## config.mk

```make
export PLATFORM = ihp-sg13g2
export DESIGN_NAME = multi_issue_scoreboard
export DESIGN_NICKNAME = d
export VERILOG_FILES = /design/src/rtl/issue_pkg.sv /design/src/rtl/issue_queue.sv /design/src/rtl/multi_issue_scoreboard.sv
export SDC_FILE = /design/constraint.sdc
export NUM_CORES = 1
export LEC_CHECK = 0
export ABC_CLOCK_PERIOD_IN_PS = 6000
export BUFFER_PORTS_ARGS = -buffer_cell sg13g2_buf_2
export CORE_ASPECT_RATIO = 0.6
export CORE_MARGIN = 35
export CORE_UTILIZATION = 60
export DETAILED_ROUTE_END_ITERATION = 10
export GPL_ROUTABILITY_DRIVEN = 0
export PLACE_DENSITY = 0.92
export SYNTH_ARGS = -nofsm -noshare
export SYNTH_HDL_FRONTEND = slang
export SYNTH_SLANG_ARGS = --single-unit
```

## constraint.sdc

```tcl
create_clock -name clk -period 6 [get_ports clk]
set_input_delay 0.9 -clock clk [delete_from_list [all_inputs] [get_ports clk]]
set_output_delay 0.9 -clock clk [all_outputs]
set_load 0.01 [all_outputs]
```

## src/rtl/issue_pkg.sv

```systemverilog
// Shared types for the multi-issue stage: the decoded entry carried through the
// issue queue to the execute lanes, plus register-file geometry.
package issue_pkg;

    localparam int unsigned REG_ADDR_W  = 5;
    localparam int unsigned NREGS       = 32;
    localparam int unsigned ENTRY_TAG_W = 8;

    typedef struct packed {
        logic [REG_ADDR_W-1:0]  rd;
        logic [REG_ADDR_W-1:0]  rs1;
        logic [REG_ADDR_W-1:0]  rs2;
        logic                   uses_rs1;
        logic                   uses_rs2;
        logic                   reg_write;
        logic                   is_mem;
        logic                   is_branch;
        logic [ENTRY_TAG_W-1:0] tag;
    } issue_entry_t;

endpackage

```

## src/rtl/issue_queue.sv

```systemverilog
// Circular issue queue: up to ISSUE_W pushes and pops per cycle, exposes the
// ISSUE_W oldest entries with per-lane valids.
module issue_queue
    import issue_pkg::*;
#(
    parameter int unsigned ISSUE_W = 2,
    parameter int unsigned QDEPTH  = 8
) (
    input  logic                       clk,
    input  logic                       reset,
    input  logic                       flush,
    input  logic [ISSUE_W-1:0]         push_valid,
    input  issue_entry_t [ISSUE_W-1:0] push_entry,
    input  logic [ISSUE_W-1:0]         pop_valid,
    output issue_entry_t [ISSUE_W-1:0] head_entry,
    output logic [ISSUE_W-1:0]         head_valid,
    output logic                       has_room
);

    localparam int unsigned PTR_W = $clog2(QDEPTH);
    localparam int unsigned CNT_W = PTR_W + 1;

    issue_entry_t     mem_q [QDEPTH];
    logic [PTR_W-1:0] wr_ptr_q;
    logic [PTR_W-1:0] rd_ptr_q;
    logic [CNT_W-1:0] count_q;
    logic [CNT_W-1:0] n_push;
    logic [CNT_W-1:0] n_pop;

    always_comb begin
        n_push = '0;
        n_pop  = '0;
        for (int i = 0; i < int'(ISSUE_W); i++) begin
            n_push = n_push + CNT_W'(push_valid[i]);
            n_pop  = n_pop + CNT_W'(pop_valid[i]);
        end
    end

    always_comb begin
        for (int k = 0; k < int'(ISSUE_W); k++) begin
            head_entry[k] = mem_q[rd_ptr_q + PTR_W'(k)];
            head_valid[k] = count_q > CNT_W'(k);
        end
    end

    // Room for a full-width group, so the producer never has to split one.
    assign has_room = count_q <= CNT_W'(QDEPTH - ISSUE_W);

    always_ff @(posedge clk) begin
        if (reset) begin
            wr_ptr_q <= '0;
            rd_ptr_q <= '0;
            count_q  <= '0;
        end else if (flush) begin
            rd_ptr_q <= wr_ptr_q;
            count_q  <= '0;
        end else begin
            wr_ptr_q <= wr_ptr_q + PTR_W'(n_push);
            rd_ptr_q <= rd_ptr_q + PTR_W'(n_pop);
            count_q  <= count_q + n_push - n_pop;
        end
    end

    always_ff @(posedge clk) begin
        for (int i = 0; i < int'(ISSUE_W); i++) begin
            if (push_valid[i]) begin
                mem_q[wr_ptr_q + PTR_W'(i)] <= push_entry[i];
            end
        end
    end

endmodule

```

## src/rtl/multi_issue_scoreboard.sv

```systemverilog
// N-wide in-order issue stage: issue queue, per-group hazard checks against a
// register scoreboard, writeback clearing and a saturating stall counter.
module multi_issue_scoreboard
    import issue_pkg::*;
#(
    parameter int unsigned ISSUE_W = 2,
    parameter int unsigned WB_W    = 2,
    parameter int unsigned QDEPTH  = 8,
    parameter int unsigned TAG_W   = ENTRY_TAG_W
) (
    input  logic                                clk,
    input  logic                                reset,
    input  logic [ISSUE_W-1:0]                  enq_valid,
    input  issue_entry_t [ISSUE_W-1:0]          enq_entry,
    output logic                                enq_ready,
    output logic [ISSUE_W-1:0]                  iss_valid,
    output issue_entry_t [ISSUE_W-1:0]          iss_entry,
    input  logic                                iss_ready,
    input  logic [WB_W-1:0]                     wb_valid,
    input  logic [WB_W-1:0][REG_ADDR_W-1:0]     wb_rd,
    input  logic                                flush,
    output logic [NREGS-1:0]                    busy_vec,
    output logic                                stall,
    output logic [31:0]                         stall_cycles
);

    logic [ISSUE_W-1:0] head_valid;
    logic [ISSUE_W-1:0] push_valid;
    logic               enq_fire;
    logic [NREGS-1:0]   busy_q;
    logic [NREGS-1:0]   busy_d;
    logic [31:0]        stall_q;
    logic [31:0]        stall_d;

    assign enq_fire   = enq_ready & (|enq_valid) & ~flush;
    assign push_valid = enq_valid & {ISSUE_W{enq_fire}};

    issue_queue #(
        .ISSUE_W (ISSUE_W),
        .QDEPTH  (QDEPTH)
    ) u_issue_queue (
        .clk        (clk),
        .reset      (reset),
        .flush      (flush),
        .push_valid (push_valid),
        .push_entry (enq_entry),
        .pop_valid  (iss_valid),
        .head_entry (iss_entry),
        .head_valid (head_valid),
        .has_room   (enq_ready)
    );

    always_comb begin
        issue_entry_t cur;
        issue_entry_t old;
        logic         ok;
        logic         chain;
        iss_valid = '0;
        chain     = 1'b1;
        for (int k = 0; k < int'(ISSUE_W); k++) begin
            cur = iss_entry[k];
            ok  = head_valid[k] & iss_ready & ~flush;
            if (cur.uses_rs1 && busy_q[cur.rs1]) ok = 1'b0;
            if (cur.uses_rs2 && busy_q[cur.rs2]) ok = 1'b0;
            if (cur.reg_write && cur.rd != '0 && busy_q[cur.rd]) ok = 1'b0;
            // Intra-group hazards: older lanes in the same group are not yet in busy_q.
            for (int j = 0; j < k; j++) begin
                old = iss_entry[j];
                if (old.is_branch) ok = 1'b0;
                if (old.is_mem && cur.is_mem) ok = 1'b0;
                if (old.reg_write && old.rd != '0) begin
                    if ((cur.uses_rs1 && cur.rs1 == old.rd) ||
                        (cur.uses_rs2 && cur.rs2 == old.rd) ||
                        (cur.reg_write && cur.rd == old.rd)) begin
                        ok = 1'b0;
                    end
                end
            end
            chain        = chain & ok;
            iss_valid[k] = chain;
        end
    end

    // Clears first so a same-cycle issue of the same rd wins.
    always_comb begin
        busy_d = busy_q;
        for (int p = 0; p < int'(WB_W); p++) begin
            if (wb_valid[p]) busy_d[wb_rd[p]] = 1'b0;
        end
        for (int k = 0; k < int'(ISSUE_W); k++) begin
            if (iss_valid[k] && iss_entry[k].reg_write && iss_entry[k].rd != '0) begin
                busy_d[iss_entry[k].rd] = 1'b1;
            end
        end
        busy_d[0] = 1'b0;
    end

    assign stall   = head_valid[0] & iss_ready & ~iss_valid[0];
    assign stall_d = (stall && stall_q != 32'hFFFF_FFFF) ? stall_q + 32'd1 : stall_q;

    always_ff @(posedge clk) begin
        if (reset) begin
            busy_q  <= '0;
            stall_q <= '0;
        end else begin
            busy_q  <= busy_d;
            stall_q <= stall_d;
        end
    end

    assign busy_vec     = busy_q;
    assign stall_cycles = stall_q;

    logic [ISSUE_W-1:0] enq_valid_inc;
    assign enq_valid_inc = enq_valid + ISSUE_W'(1);

    always_ff @(posedge clk) begin
        if (reset) begin
            assert (TAG_W == ENTRY_TAG_W) else $error("TAG_W differs from issue_entry_t tag width");
        end else if (|enq_valid) begin
            assert (enq_ready) else $error("enqueue while enq_ready is low");
            assert ((enq_valid & enq_valid_inc) == '0) else $error("enq_valid not contiguous");
        end
    end

endmodule

```

## ihp-sg13g2_excerpts/config.mk

```make
# Some lines of ihp-sg13g2/config.mk
# The design's config.mk overrides what is set with ?=.
export DONT_USE_CELLS += \
sg13g2_lgcp_1 \
sg13g2_sighold \
sg13g2_slgcp_1 \
sg13g2_dfrbp_2
export IO_PLACER_V ?= Metal2
export IO_PLACER_H ?= Metal3
export CORE_MARGIN ?= 17.5
export PLACE_DENSITY ?= 0.65
export MIN_ROUTING_LAYER    ?= Metal2
export MAX_ROUTING_LAYER    ?= Metal5
```

## ihp-sg13g2_excerpts/tech.lef

```lef
# Some lines of ihp-sg13g2/lef/sg13g2_tech.lef
LAYER Metal1
  TYPE ROUTING ;
  DIRECTION HORIZONTAL ;
  PITCH 0.42 ;
  WIDTH 0.16 ;
END Metal1
LAYER Metal2
  TYPE ROUTING ;
  DIRECTION VERTICAL ;
  PITCH 0.48 ;
  WIDTH 0.20 ;
END Metal2
LAYER Metal3
  TYPE ROUTING ;
  DIRECTION HORIZONTAL ;
  PITCH 0.42 ;
  WIDTH 0.20 ;
END Metal3
LAYER Metal4
  TYPE ROUTING ;
  DIRECTION VERTICAL ;
  PITCH 0.48 ;
  WIDTH 0.20 ;
END Metal4
LAYER Metal5
  TYPE ROUTING ;
  DIRECTION HORIZONTAL ;
  PITCH 0.42 ;
  WIDTH 0.20 ;
END Metal5
# Some lines of ihp-sg13g2/lef/sg13g2_stdcell.lef
SITE CoreSite
  CLASS CORE ;
  SIZE 0.48 BY 3.78 ;
END CoreSite
```

## ihp-sg13g2_excerpts/setRC.tcl

```tcl
# Some lines of ihp-sg13g2/setRC.tcl
# kohm/um and pF/um, for estimates until the routed wires are extracted.
set_layer_rc -layer Metal2 -resistance 2.53519E-03 -capacitance 1.69121E-04
set_layer_rc -layer Metal3 -resistance 1.54329E-03 -capacitance 1.82832E-04
set_layer_rc -layer Metal4 -resistance 6.31424E-04 -capacitance 1.66454E-04
set_layer_rc -layer Metal5 -resistance 6.84051E-04 -capacitance 8.57431E-05
set_wire_rc -signal -resistance 2.07259E-03 -capacitance 1.73072E-04
set_wire_rc -clock -resistance 2.48603E-03 -capacitance 1.44812E-04
```

## ihp-sg13g2_excerpts/cells.lib

```liberty
/* Parts of the Liberty data used for synthesis and timing (excerpt, values as in the source). It
   holds, for a selection of cell families, the type with the most instances after synthesis (run
   1). It also covers part of the worst setup path after synthesis (run 1). Delay tables are given
   for some arcs of that path. Where several tables fit an arc's edges, the slowest sets its delay;
   tables that set no delay on this path are left out. The other tables are samples, cut to their
   first index points. Everything else is left out. */
/* ihp-sg13g2/lib/sg13g2_stdcell_typ_1p20V_25C.lib */
library (sg13g2_stdcell_typ_1p20V_25C) {
  delay_model : table_lookup;
  capacitive_load_unit (1,pf);
  leakage_power_unit : "1pW";
  time_unit : "1ns";
  voltage_unit : "1V";
  nom_temperature : 25;
  nom_voltage : 1.2;
  operating_conditions (sg13g2_stdcell_typ_1p20V_25C) {
    process : 1;
    temperature : 25;
    voltage : 1.2;
  }
  lu_table_template (TIMING_DELAY_7x7ds1) {
    variable_1 : input_net_transition;
    variable_2 : total_output_net_capacitance;
  }
  power_lut_template (passive_POWER_7x1ds1) {
    variable_1 : input_transition_time;
  }
  cell (sg13g2_a21oi_1) {
    area : 9.072;
    cell_leakage_power : 114.477;
    pin (Y) {
      direction : "output";
      function : "!((A1*A2)+B1)";
    }
    pin (A1) {
      direction : "input";
      capacitance : 0.00301392;
    }
    pin (A2) {
      direction : "input";
      capacitance : 0.00304949;
    }
    pin (B1) {
      direction : "input";
      capacitance : 0.00287829;
    }
  }
  cell (sg13g2_a221oi_1) {
    area : 14.5152;
    pin (Y) {
      direction : "output";
      function : "!((A1*A2)+(B1*B2)+C1)";
      timing () {
        related_pin : "C1";
        timing_sense : negative_unate;
        timing_type : combinational;
        when : "(!A1 * !A2 * B1 * !B2)";
        cell_rise (TIMING_DELAY_7x7ds1) {
          index_1 ("0.0186, 0.0966, 0.174, 0.3294, 0.6408, 1.263, 2.5074");
          index_2 ("0.001, 0.0234, 0.039, 0.0648, 0.108, 0.18, 0.3");
          values ( \
            "0.0608354, 0.227885, 0.341697, 0.529318, 0.843513, 1.36626, 2.23792", \
            "0.0892334, 0.26018, 0.37449, 0.563122, 0.87719, 1.40026, 2.27207", \
            "0.109292, 0.292247, 0.406441, 0.594483, 0.909389, 1.43285, 2.30499", \
            "0.137198, 0.353747, 0.473468, 0.66322, 0.977477, 1.50082, 2.3732", \
            "0.175883, 0.451569, 0.591102, 0.796462, 1.11776, 1.64131, 2.51338", \
            "0.228116, 0.588272, 0.763505, 1.01112, 1.37087, 1.91693, 2.78838", \
            "0.29925, 0.771963, 1.00366, 1.3207, 1.76815, 2.39893, 3.33436" \
          );
        }
      }
    }
    pin (A1) {
      direction : "input";
      capacitance : 0.00296655;
    }
    pin (A2) {
      direction : "input";
      capacitance : 0.00300247;
    }
    pin (B1) {
      direction : "input";
      capacitance : 0.00292453;
    }
    pin (B2) {
      direction : "input";
      capacitance : 0.00302059;
    }
    pin (C1) {
      direction : "input";
      capacitance : 0.0028559;
    }
  }
  cell (sg13g2_buf_1) {
    area : 7.2576;
    cell_leakage_power : 110.317;
    pin (X) {
      direction : "output";
      function : "A";
    }
    pin (A) {
      direction : "input";
      capacitance : 0.00226339;
    }
  }
  cell (sg13g2_buf_2) {
    area : 9.072;
    pin (X) {
      direction : "output";
      function : "A";
      timing () {
        related_pin : "A";
        timing_sense : positive_unate;
        timing_type : combinational;
        cell_rise (TIMING_DELAY_7x7ds1) {
          index_1 ("0.0186, 0.0966, 0.174, 0.3294, 0.6408, 1.263, 2.5074");
          index_2 ("0.001, 0.0468, 0.078, 0.1296, 0.216, 0.36, 0.6");
          values ( \
            "0.0560683, 0.126202, 0.169967, 0.241918, 0.362315, 0.562233, 0.895548", \
            "0.0935084, 0.164723, 0.20844, 0.280341, 0.400506, 0.601202, 0.934418", \
            "0.117733, 0.190429, 0.234213, 0.306203, 0.42641, 0.626761, 0.960431", \
            "0.152792, 0.229717, 0.272788, 0.344359, 0.46425, 0.664215, 0.997503", \
            "0.200937, 0.287749, 0.330368, 0.401223, 0.520785, 0.719891, 1.05289", \
            "0.26609, 0.368462, 0.411913, 0.48229, 0.601108, 0.800279, 1.13212", \
            "0.354724, 0.48041, 0.528316, 0.600564, 0.719995, 0.917843, 1.24889" \
          );
        }
      }
    }
    pin (A) {
      direction : "input";
      capacitance : 0.00261926;
    }
  }
  cell (sg13g2_dfrbpq_1) {
    area : 48.9888;
    cell_leakage_power : 510.516;
    pin (Q) {
      direction : "output";
      function : "IQ";
    }
    pin (CLK) {
      direction : "input";
      capacitance : 0.00276968;
      internal_power () {
        rise_power (passive_POWER_7x1ds1) {
          index_1 ("0.0186, 0.0966, 0.174");
          values ( \
            "0.0110468, 0.0106605, 0.0106869" \
          );
        }
      }
    }
    pin (D) {
      direction : "input";
      capacitance : 0.00141962;
    }
    pin (RESET_B) {
      direction : "input";
      capacitance : 0.00508666;
    }
    ff (IQ,IQN) {
      clear : "RESET_B'";
      clocked_on : "CLK";
      next_state : "D";
    }
  }
  cell (sg13g2_nor2b_1) {
    area : 9.072;
    cell_leakage_power : 130.258;
    pin (Y) {
      direction : "output";
      function : "!(A+!B_N)";
    }
    pin (A) {
      direction : "input";
      capacitance : 0.00292348;
    }
    pin (B_N) {
      direction : "input";
      capacitance : 0.00226593;
    }
  }
}
```

* Cells and area after synthesis (run 1), for the excerpt's cell types
** Instances and area
- a21oi_1 :: number 356, area of all instances 3229.6 um^2
- dfrbpq_1 :: number 297, area of all instances 14549.7 um^2
- buf_1 :: number 264, area of all instances 1916.0 um^2
- nor2b_1 :: number 224, area of all instances 2032.1 um^2
- buf_2 :: number 33, area of all instances 299.4 um^2
- a221oi_1 :: number 22, area of all instances 319.3 um^2
- other types (36) :: number 1256, area of all instances 16041.0 um^2
- all cells :: number 2452, area of all instances 38387.1 um^2

* Worst setup path after synthesis (run 1), arc by arc
Ideal clock, no wire load.
** Launch
- Kind :: input -> output
- Input arrival :: 0.9000 ns
** Arc by arc
- buf_1 :: pins A -> X, transitions fall -> fall, slew at the input 0.0000 ns, output load 0.0292 pF, cell delay 0.1126 ns
- nand2b_1 :: pins A_N -> Y, transitions fall -> fall, slew at the input 0.0969 ns, output load 0.0053 pF, cell delay 0.1136 ns
- nor2_1 :: pins B -> Y, transitions fall -> rise, slew at the input 0.0477 ns, output load 0.0058 pF, cell delay 0.0734 ns
- nand2_1 :: pins B -> Y, transitions rise -> fall, slew at the input 0.0710 ns, output load 0.0028 pF, cell delay 0.0597 ns
- a221oi_1 :: pins C1 -> Y, transitions fall -> rise, slew at the input 0.0342 ns, output load 0.0027 pF, cell delay 0.0792 ns
- a21o_1 :: pins B1 -> X, transitions rise -> rise, slew at the input 0.1057 ns, output load 0.0025 pF, cell delay 0.0941 ns
- and4_1 :: pins B -> X, transitions rise -> rise, slew at the input 0.0277 ns, output load 0.0025 pF, cell delay 0.1367 ns
- and4_1 :: pins C -> X, transitions rise -> rise, slew at the input 0.0379 ns, output load 0.0027 pF, cell delay 0.1489 ns
- buf_2 :: pins A -> X, transitions rise -> rise, slew at the input 0.0379 ns, output load 0.0139 pF, cell delay 0.0852 ns
- and3_2 :: pins A -> X, transitions rise -> rise, slew at the input 0.0407 ns, output load 0.0087 pF, cell delay 0.1368 ns
- buf_8 :: pins A -> X, transitions rise -> rise, slew at the input 0.0452 ns, output load 0.0215 pF, cell delay 0.0768 ns
** End of the path
- Arrival time :: 2.0170 ns
- Required time :: 5.1000 ns
- Slack :: 3.0830 ns

==> results of run 1 <==
-- how the worst max path moves through the flow --
stage / start / end / slack, ns / depth (start not counted)
finish: u_issue_queue.rd_ptr_q[1] / iss_valid[1] / 1.46 / 14
global route: u_issue_queue.rd_ptr_q[1] / iss_valid[1] / 1.23 / 14
CTS: u_issue_queue.rd_ptr_q[1] / iss_valid[1] / 1.48 / 14
detailed placement: u_issue_queue.rd_ptr_q[1] / iss_valid[1] / 1.80 / 14
global placement: u_issue_queue.rd_ptr_q[1] / iss_valid[1] / 2.02 / 14
floorplan: flush / iss_valid[1] / 3.08 / 11
-- cells in the mapped netlist (all sizes together), types with 28 or more instances --
| master | count | area share |
|---|---|---|
| a21oi | 357 | 0.085 |
| buf | 346 | 0.085 |
| dfrbpq | 297 | 0.38 |
| nor2b | 224 | 0.053 |
| nor2 | 208 | 0.040 |
| nand2 | 165 | 0.031 |
| mux2 | 157 | 0.074 |
| o21ai | 128 | 0.030 |
| a22oi | 99 | 0.028 |
| mux4 | 93 | 0.092 |
| inv | 77 | 0.011 |
| nand2b | 34 | 0.0082 |
| xnor2 | 32 | 0.012 |
| nand3 | 30 | 0.0071 |
| xor2 | 28 | 0.011 |
-- final cells by class --
cell class,instances,share of cell area
Multi-Input combinational cell,1730,0.4699
Sequential cell,297,0.3398
Timing Repair Buffer,403,0.07661
Clock buffer,50,0.05296
Tie cell,298,0.05051
Inverter,77,0.01017
Clock inverter,1,0.0001271
-- flip-flops by register name, indices dropped and copies added, names as in the netlist --
signal and flops:
u_issue_queue.wr_ptr_q 3, u_issue_queue.rd_ptr_q 3, stall_cycles 32, u_issue_queue.count_q 4
busy_vec 31, u_issue_queue.mem_q 224
-- worst max-delay path, stage by stage (launching register included) --
cell	delay, ns
dfrbpq_1	0.34
buf_1	0.20
buf_1	0.20
buf_1	0.20
buf_1	0.27
mux4_1	0.31
mux2_1	0.21
buf_1	0.19
mux2_1	0.17
mux4_1	0.20
a221oi_1	0.22
and4_1	0.19
and4_1	0.31
and3_2	0.23
buf_2	0.11
-- power groups by stage --
stage          clock network [mW]  logic, mW  registers [mW]
6_report                     1.85       1.79            3.48
5_1_grt                      1.91       1.90            3.50
3_3_place_gp                    0       1.65            3.46
2_1_floorplan                   0       1.38            3.37
4_1_cts                      1.84       1.75            3.47
3_5_place_dp                    0       1.73            3.48
-- logic make-up after synthesis --
| family | synth area share |
|---|---|
| buffers and inverters | 0.09656 |
| DFF | 0.3790 |
| AOI/OAI and AO/OA | 0.1534 |
| and+or+nand+nor | 0.1815 |
| other | 0.0003781 |
| muxes | 0.1665 |
| xor gates and xnor gates | 0.02269 |
-- stage by stage --
step | area [um2] | total power [mW] | hold slack, ns | cells
final | 42820 | 7.119 | 0.2831 | 2856
after global routing | 42820 | 7.313 | 0.2917 | 2856
after CTS | 42820 | 7.063 | 0.2827 | 2856
after detailed placement | 40550 | 5.211 | 0.2760 | 2805
after global placement | 40550 | 5.109 | 0.2712 | 2805
after floorplan | 40540 | 4.744 | 0.2605 | 2748
-- layer usage --
metal / wire length [um] / track usage
Metal5: 1879 / 0.004580
Metal4: 10600 / 0.01271
Metal3: 44130 / 0.1914
Metal2: 47080 / 0.2932
==> impl_metrics.py, run 1 <==
metrics = {
    "timing": {
        "slew_viol_final": 0,
        "max_freq_mhz": 220.4,
        "fin_crit_sh": 0.7561,
        "fin_crit_ns": 4.537,
        "rsz0062_at_grt": "false",
        "fin_ws_ns": 1.463,
        "hold_viol": 0,
        "fin_skew_ns": 0.009921,
        "fanout_violations": 0,
        "setup_viol": 0,
        "slew_headroom": 0.6016,
        "worst_pin_slew_ns": 0.9990,
        "fin_setup_tns_ns": 0,
    },
    "min_path": {
        "min_from": "u_issue_queue.mem_q[5][0]",
        "hold_class": "reg -> reg",
        "min_path_cells": 2,
        "min_to": "u_issue_queue.mem_q[5][0]",
    },
    "layout": {
        "fillers": 2828,
        "final_cell_mix": "a21oi_1 (356), dfrbpq_1 (297), tiehi (297)",
        "multi_input_area_um2": 20120,
        "nets": 2928,
        "n_antenna_cell": 0,
        "drive_above_1_share": 0.09384,
        "area_growth_pct": 11.54,
        "seqCellArea_um2": 14550,
        "final_common_cell": "a21oi_1",
        "finalCoreUtilization": 0.6805,
    },
    "clock_network": {
        "clk_latency_ns": 0.28,
        "clk_path_buf_depth": 3,
        "cts_setup_buffers": 0,
        "cts_tree": "built",
        "ctsRootBufferMaster": "buf_16",
        "clock-sinks": 297,
        "cts_hold_buf": 0,
        "clkTransAtPathRegs_ns": 0.03,
        "cts_buffers": 47,
        "htree_levels": 3,
        "cts-resized-gates": 0,
    },
    "floorplanning": {
        "die_y_um": 265.9,
        "io-pin-count": 198,
        "nWellTaps": 0,
        "initial_core_util": 0.6101,
        "dieWidth_um": 396.6,
        "rows": 51,
        "core_area_um2": 62920,
        "die-area_um2": 105500,
    },
    "synthesis": {
        "ys_warn_count": 1,
        "seq_area_frac_synth": 0.3790,
        "syn_area_um2": 38390,
        "syn_area_per_cell_um2": 15.66,
        "ys_seq_elements": 297,
        "synthFlopType": "dfrbpq_1",
        "synth_cell_types": 42,
        "syn_inst": 2452,
    },
    "place": {
        "dp_hpwl_um": 79980,
        "place_ws_ns": 1.800,
        "portBuffers": 196,
    },
    "job": {
        "cap_violations": 0,
    },
    "global_routing": {
        "grt_pass1_wl_um": 151400,
        "track_usage": 0.1225,
        "grt_pass1_vias": 19149,
        "overflow": 0,
        "antenna_found_initial": 0,
        "grt_max_degree": 9,
    },
    "route": {
        "drt-initial-drc-count": 2071,
        "final_antenna_net_count": 0,
        "drc": 0,
        "wire_per_inst_um": 36.30,
        "routed_wl_um": 103700,
        "vias": 20368,
        "drt_first_pass_iters": 5,
        "viasPerCell": 7.132,
    },
    "critical_path": {
        "ff2ff_setup_slack_ns": 1.89,
        "r2r_end": "stall_cycles[19]",
        "required_ns": 5.10,
        "r2r_cells": 19,
        "criticalPathCategory": "reg -> out",
        "regToRegStartpoint": "u_issue_queue.rd_ptr_q[1]",
        "worstSetupEndpointType": "output pin",
        "crit_arrival_ns": 3.64,
        "crit_fanout": 8,
        "cp-start-kind": "flop",
    },
    "outcome": {
        "status": "complete, no violations",
    },
    "power": {
        "switching_power_mw": 1.787,
        "internal_power_mw": 5.330,
        "p_leak_nw": 1548,
        "clockPowerShare": 0.259,
        "peakVddDrop_mv": 2.150,
        "pwr-share-comb": 0.252,
        "p_per_area_nw_per_um2": 166.2,
        "power_frac_seq": 0.489,
        "swShare": 0.2511,
    },
}
No activity file was read; power rests on OpenSTA's default activity.
==> inputs of run 2 (changes only) <==
Settings changed: ABC_CLOCK_PERIOD_IN_PS 6000 to 4400.
Clock period 6 ns to 4.4 ns, I/O delays scaled along.
==> run 2 against run 1 <==
Against the previous run:
- final area is 0.24% higher
- clock-buffer cell count did not move
- sequential share of layout area is 0.080 points lower
- cell count increased by 0.49%
- largest power group unchanged
==> impl_metrics.py, run 2 (synthesis gave the netlist of run 1 again) <==
metrics = {
    "outcome": {
        "status": "complete, no violations",
    },
    "timing": {
        "fin_setup_tns_ns": 0,
        "fanout_violations": 0,
        "slew_headroom": 0.7748,
        "hold_viol": 0,
        "max_freq_mhz": 250.6,
        "fin_ws_ns": 0.4101,
        "worst_pin_slew_ns": 0.5646,
        "slew_viol_final": 0,
        "fin_skew_ns": 0.01449,
        "setup_viol": 0,
        "fin_crit_ns": 3.990,
        "rsz0062_at_grt": "false",
        "fin_crit_sh": 0.9068,
    },
    "place": {
        "portBuffers": 196,
        "dp_hpwl_um": 80700,
        "placed_area_um2": 40650,
        "place_ws_ns": 0.8414,
    },
    "critical_path": {
        "crit_path_frequent_cell": "buf_1",
        "crit_family": "buffers and inverters",
        "critical_path_buf_inv_count": 6,
        "path_cells": "buf_1 -> buf_1 -> nand2b_1 -> o21ai_1 -> mux4_1 -> buf_1 -> inv_4 -> buf_1 -> nor2_1 -> a21oi_1 -> a221oi_1 -> and3_2 -> buf_2",
        "crit_arrival_ns": 3.33,
        "slowest_stage": "a221oi_1",
        "worstSetupEndpointType": "output pin",
        "criticalPathCategory": "reg -> out",
        "cp-start-kind": "flop",
        "crit_fanout": 8,
        "required_ns": 3.74,
        "slowest_delay_ns": 0.38,
    },
    "layout": {
        "drive_above_1_share": 0.09338,
        "fillers": 2771,
        "area_growth_pct": 11.81,
        "n_antenna_cell": 0,
        "multi_input_area_um2": 20120,
        "final_cell_mix": "a21oi_1 (356), dfrbpq_1 (297), tiehi (297)",
        "nets": 2942,
        "finalCoreUtilization": 0.6822,
        "largest_register_ffs": 224,
        "largest_register": "u_issue_queue.mem_q",
        "design_area_um2": 42920,
        "seqCellArea_um2": 14550,
        "final_common_cell": "a21oi_1",
    },
    "floorplanning": {
        "rows": 51,
        "io-pin-count": 198,
        "die_y_um": 265.9,
        "core_area_um2": 62920,
        "nWellTaps": 0,
        "initial_core_util": 0.6101,
        "die-area_um2": 105500,
        "dieWidth_um": 396.6,
    },
    "route": {
        "vias": 20709,
        "wire_per_inst_um": 36.64,
        "final_antenna_net_count": 0,
        "drt_first_pass_iters": 5,
        "viasPerCell": 7.216,
        "drt-initial-drc-count": 2127,
        "routed_wl_um": 105200,
        "drc": 0,
    },
    "clock_network": {
        "clk_latency_ns": 0.28,
        "clock-sinks": 297,
        "cts_tree": "built",
        "cts-resized-gates": 0,
        "cts_setup_buffers": 0,
        "cts_hold_buf": 0,
        "clk_path_buf_depth": 3,
        "ctsRootBufferMaster": "buf_16",
        "clkTransAtPathRegs_ns": 0.03,
        "cts_buffers": 47,
        "htree_levels": 3,
    },
    "power": {
        "pwr-share-comb": 0.251,
        "swShare": 0.2538,
        "p_leak_nw": 1553,
        "power_frac_seq": 0.489,
        "internal_power_mw": 7.267,
        "peakVddDrop_mv": 3.047,
        "clockPowerShare": 0.260,
        "p_per_area_nw_per_um2": 226.9,
        "finalPower_mw": 9.741,
        "switching_power_mw": 2.472,
    },
    "global_routing": {
        "grt_pass1_wl_um": 151800,
        "overflow": 0,
        "grt_pass1_vias": 19168,
        "grt_max_degree": 9,
        "track_usage": 0.1237,
        "antenna_found_initial": 0,
    },
    "min_path": {
        "hold_class": "reg -> reg",
    },
    "job": {
        "cap_violations": 0,
    },
}
==> run 2: metal layers <==
layer	vias up	track usage	wire, um
Metal5	-	0.003880	1716
Metal4	171	0.01331	10440
Metal3	1662	0.1920	44420
Metal2	9597	0.2981	48580
Metal1	9279	-	-
==> run 2: power groups by stage <==
stage                     Clock, mW  Combinational (mW)  Sequential (mW)
after floorplan                   0                1.88             4.59
after detailed placement          0                2.35             4.76
final                          2.53                2.44             4.77
after CTS                      2.52                2.39             4.74
after global routing           2.62                2.59             4.79
after global placement            0                2.23             4.72
==> run 2: worst reg2reg max path, stage by stage (launching register included) <==
cell and delay (ns):
dfrbpq_1 0.22, buf_1 0.26, buf_1 0.33, nand2b_1 0.12, o21ai_1 0.09, mux4_1 0.34
buf_1 0.28, inv_4 0.06, buf_1 0.16, nor2_1 0.20, a21oi_1 0.24, a221oi_1 0.38
and3_2 0.26, nand2_2 0.14, nor2b_1 0.37, a221oi_1 0.19, nor2_1 0.08
==> run 2: metrics by stage <==
stage               hold slack [ns]  std cells
finish                       0.2841       2870
global route                 0.3004       2870
CTS                          0.2827       2870
detailed placement           0.2757       2819
global placement             0.2711       2819
floorplan                    0.2605       2748
==> run 2: cell type report <==
cell class | instances | share of cell area
clock buffers | 50 | 0.05284
clock inverters | 1 | 0.0001268
inverters | 77 | 0.01014
multi-input cells | 1730 | 0.4687
flip-flops and latches | 297 | 0.3390
tie cells | 298 | 0.05039
repair buffers | 417 | 0.07879
==> run 2: path summary, 6_finish.rpt <==
kind | slack (ns) | cells past startpoint | from | end
max | 0.41 | 13 | u_issue_queue.rd_ptr_q[1] | iss_valid[1]
min | 0.28 | 2 | u_issue_queue.mem_q[1][8] | u_issue_queue.mem_q[1][8]
max reg2reg | 0.55 | 16 | u_issue_queue.rd_ptr_q[1] | busy_vec[23]
min reg2reg | 0.28 | 2 | u_issue_queue.mem_q[1][8] | u_issue_queue.mem_q[1][8]
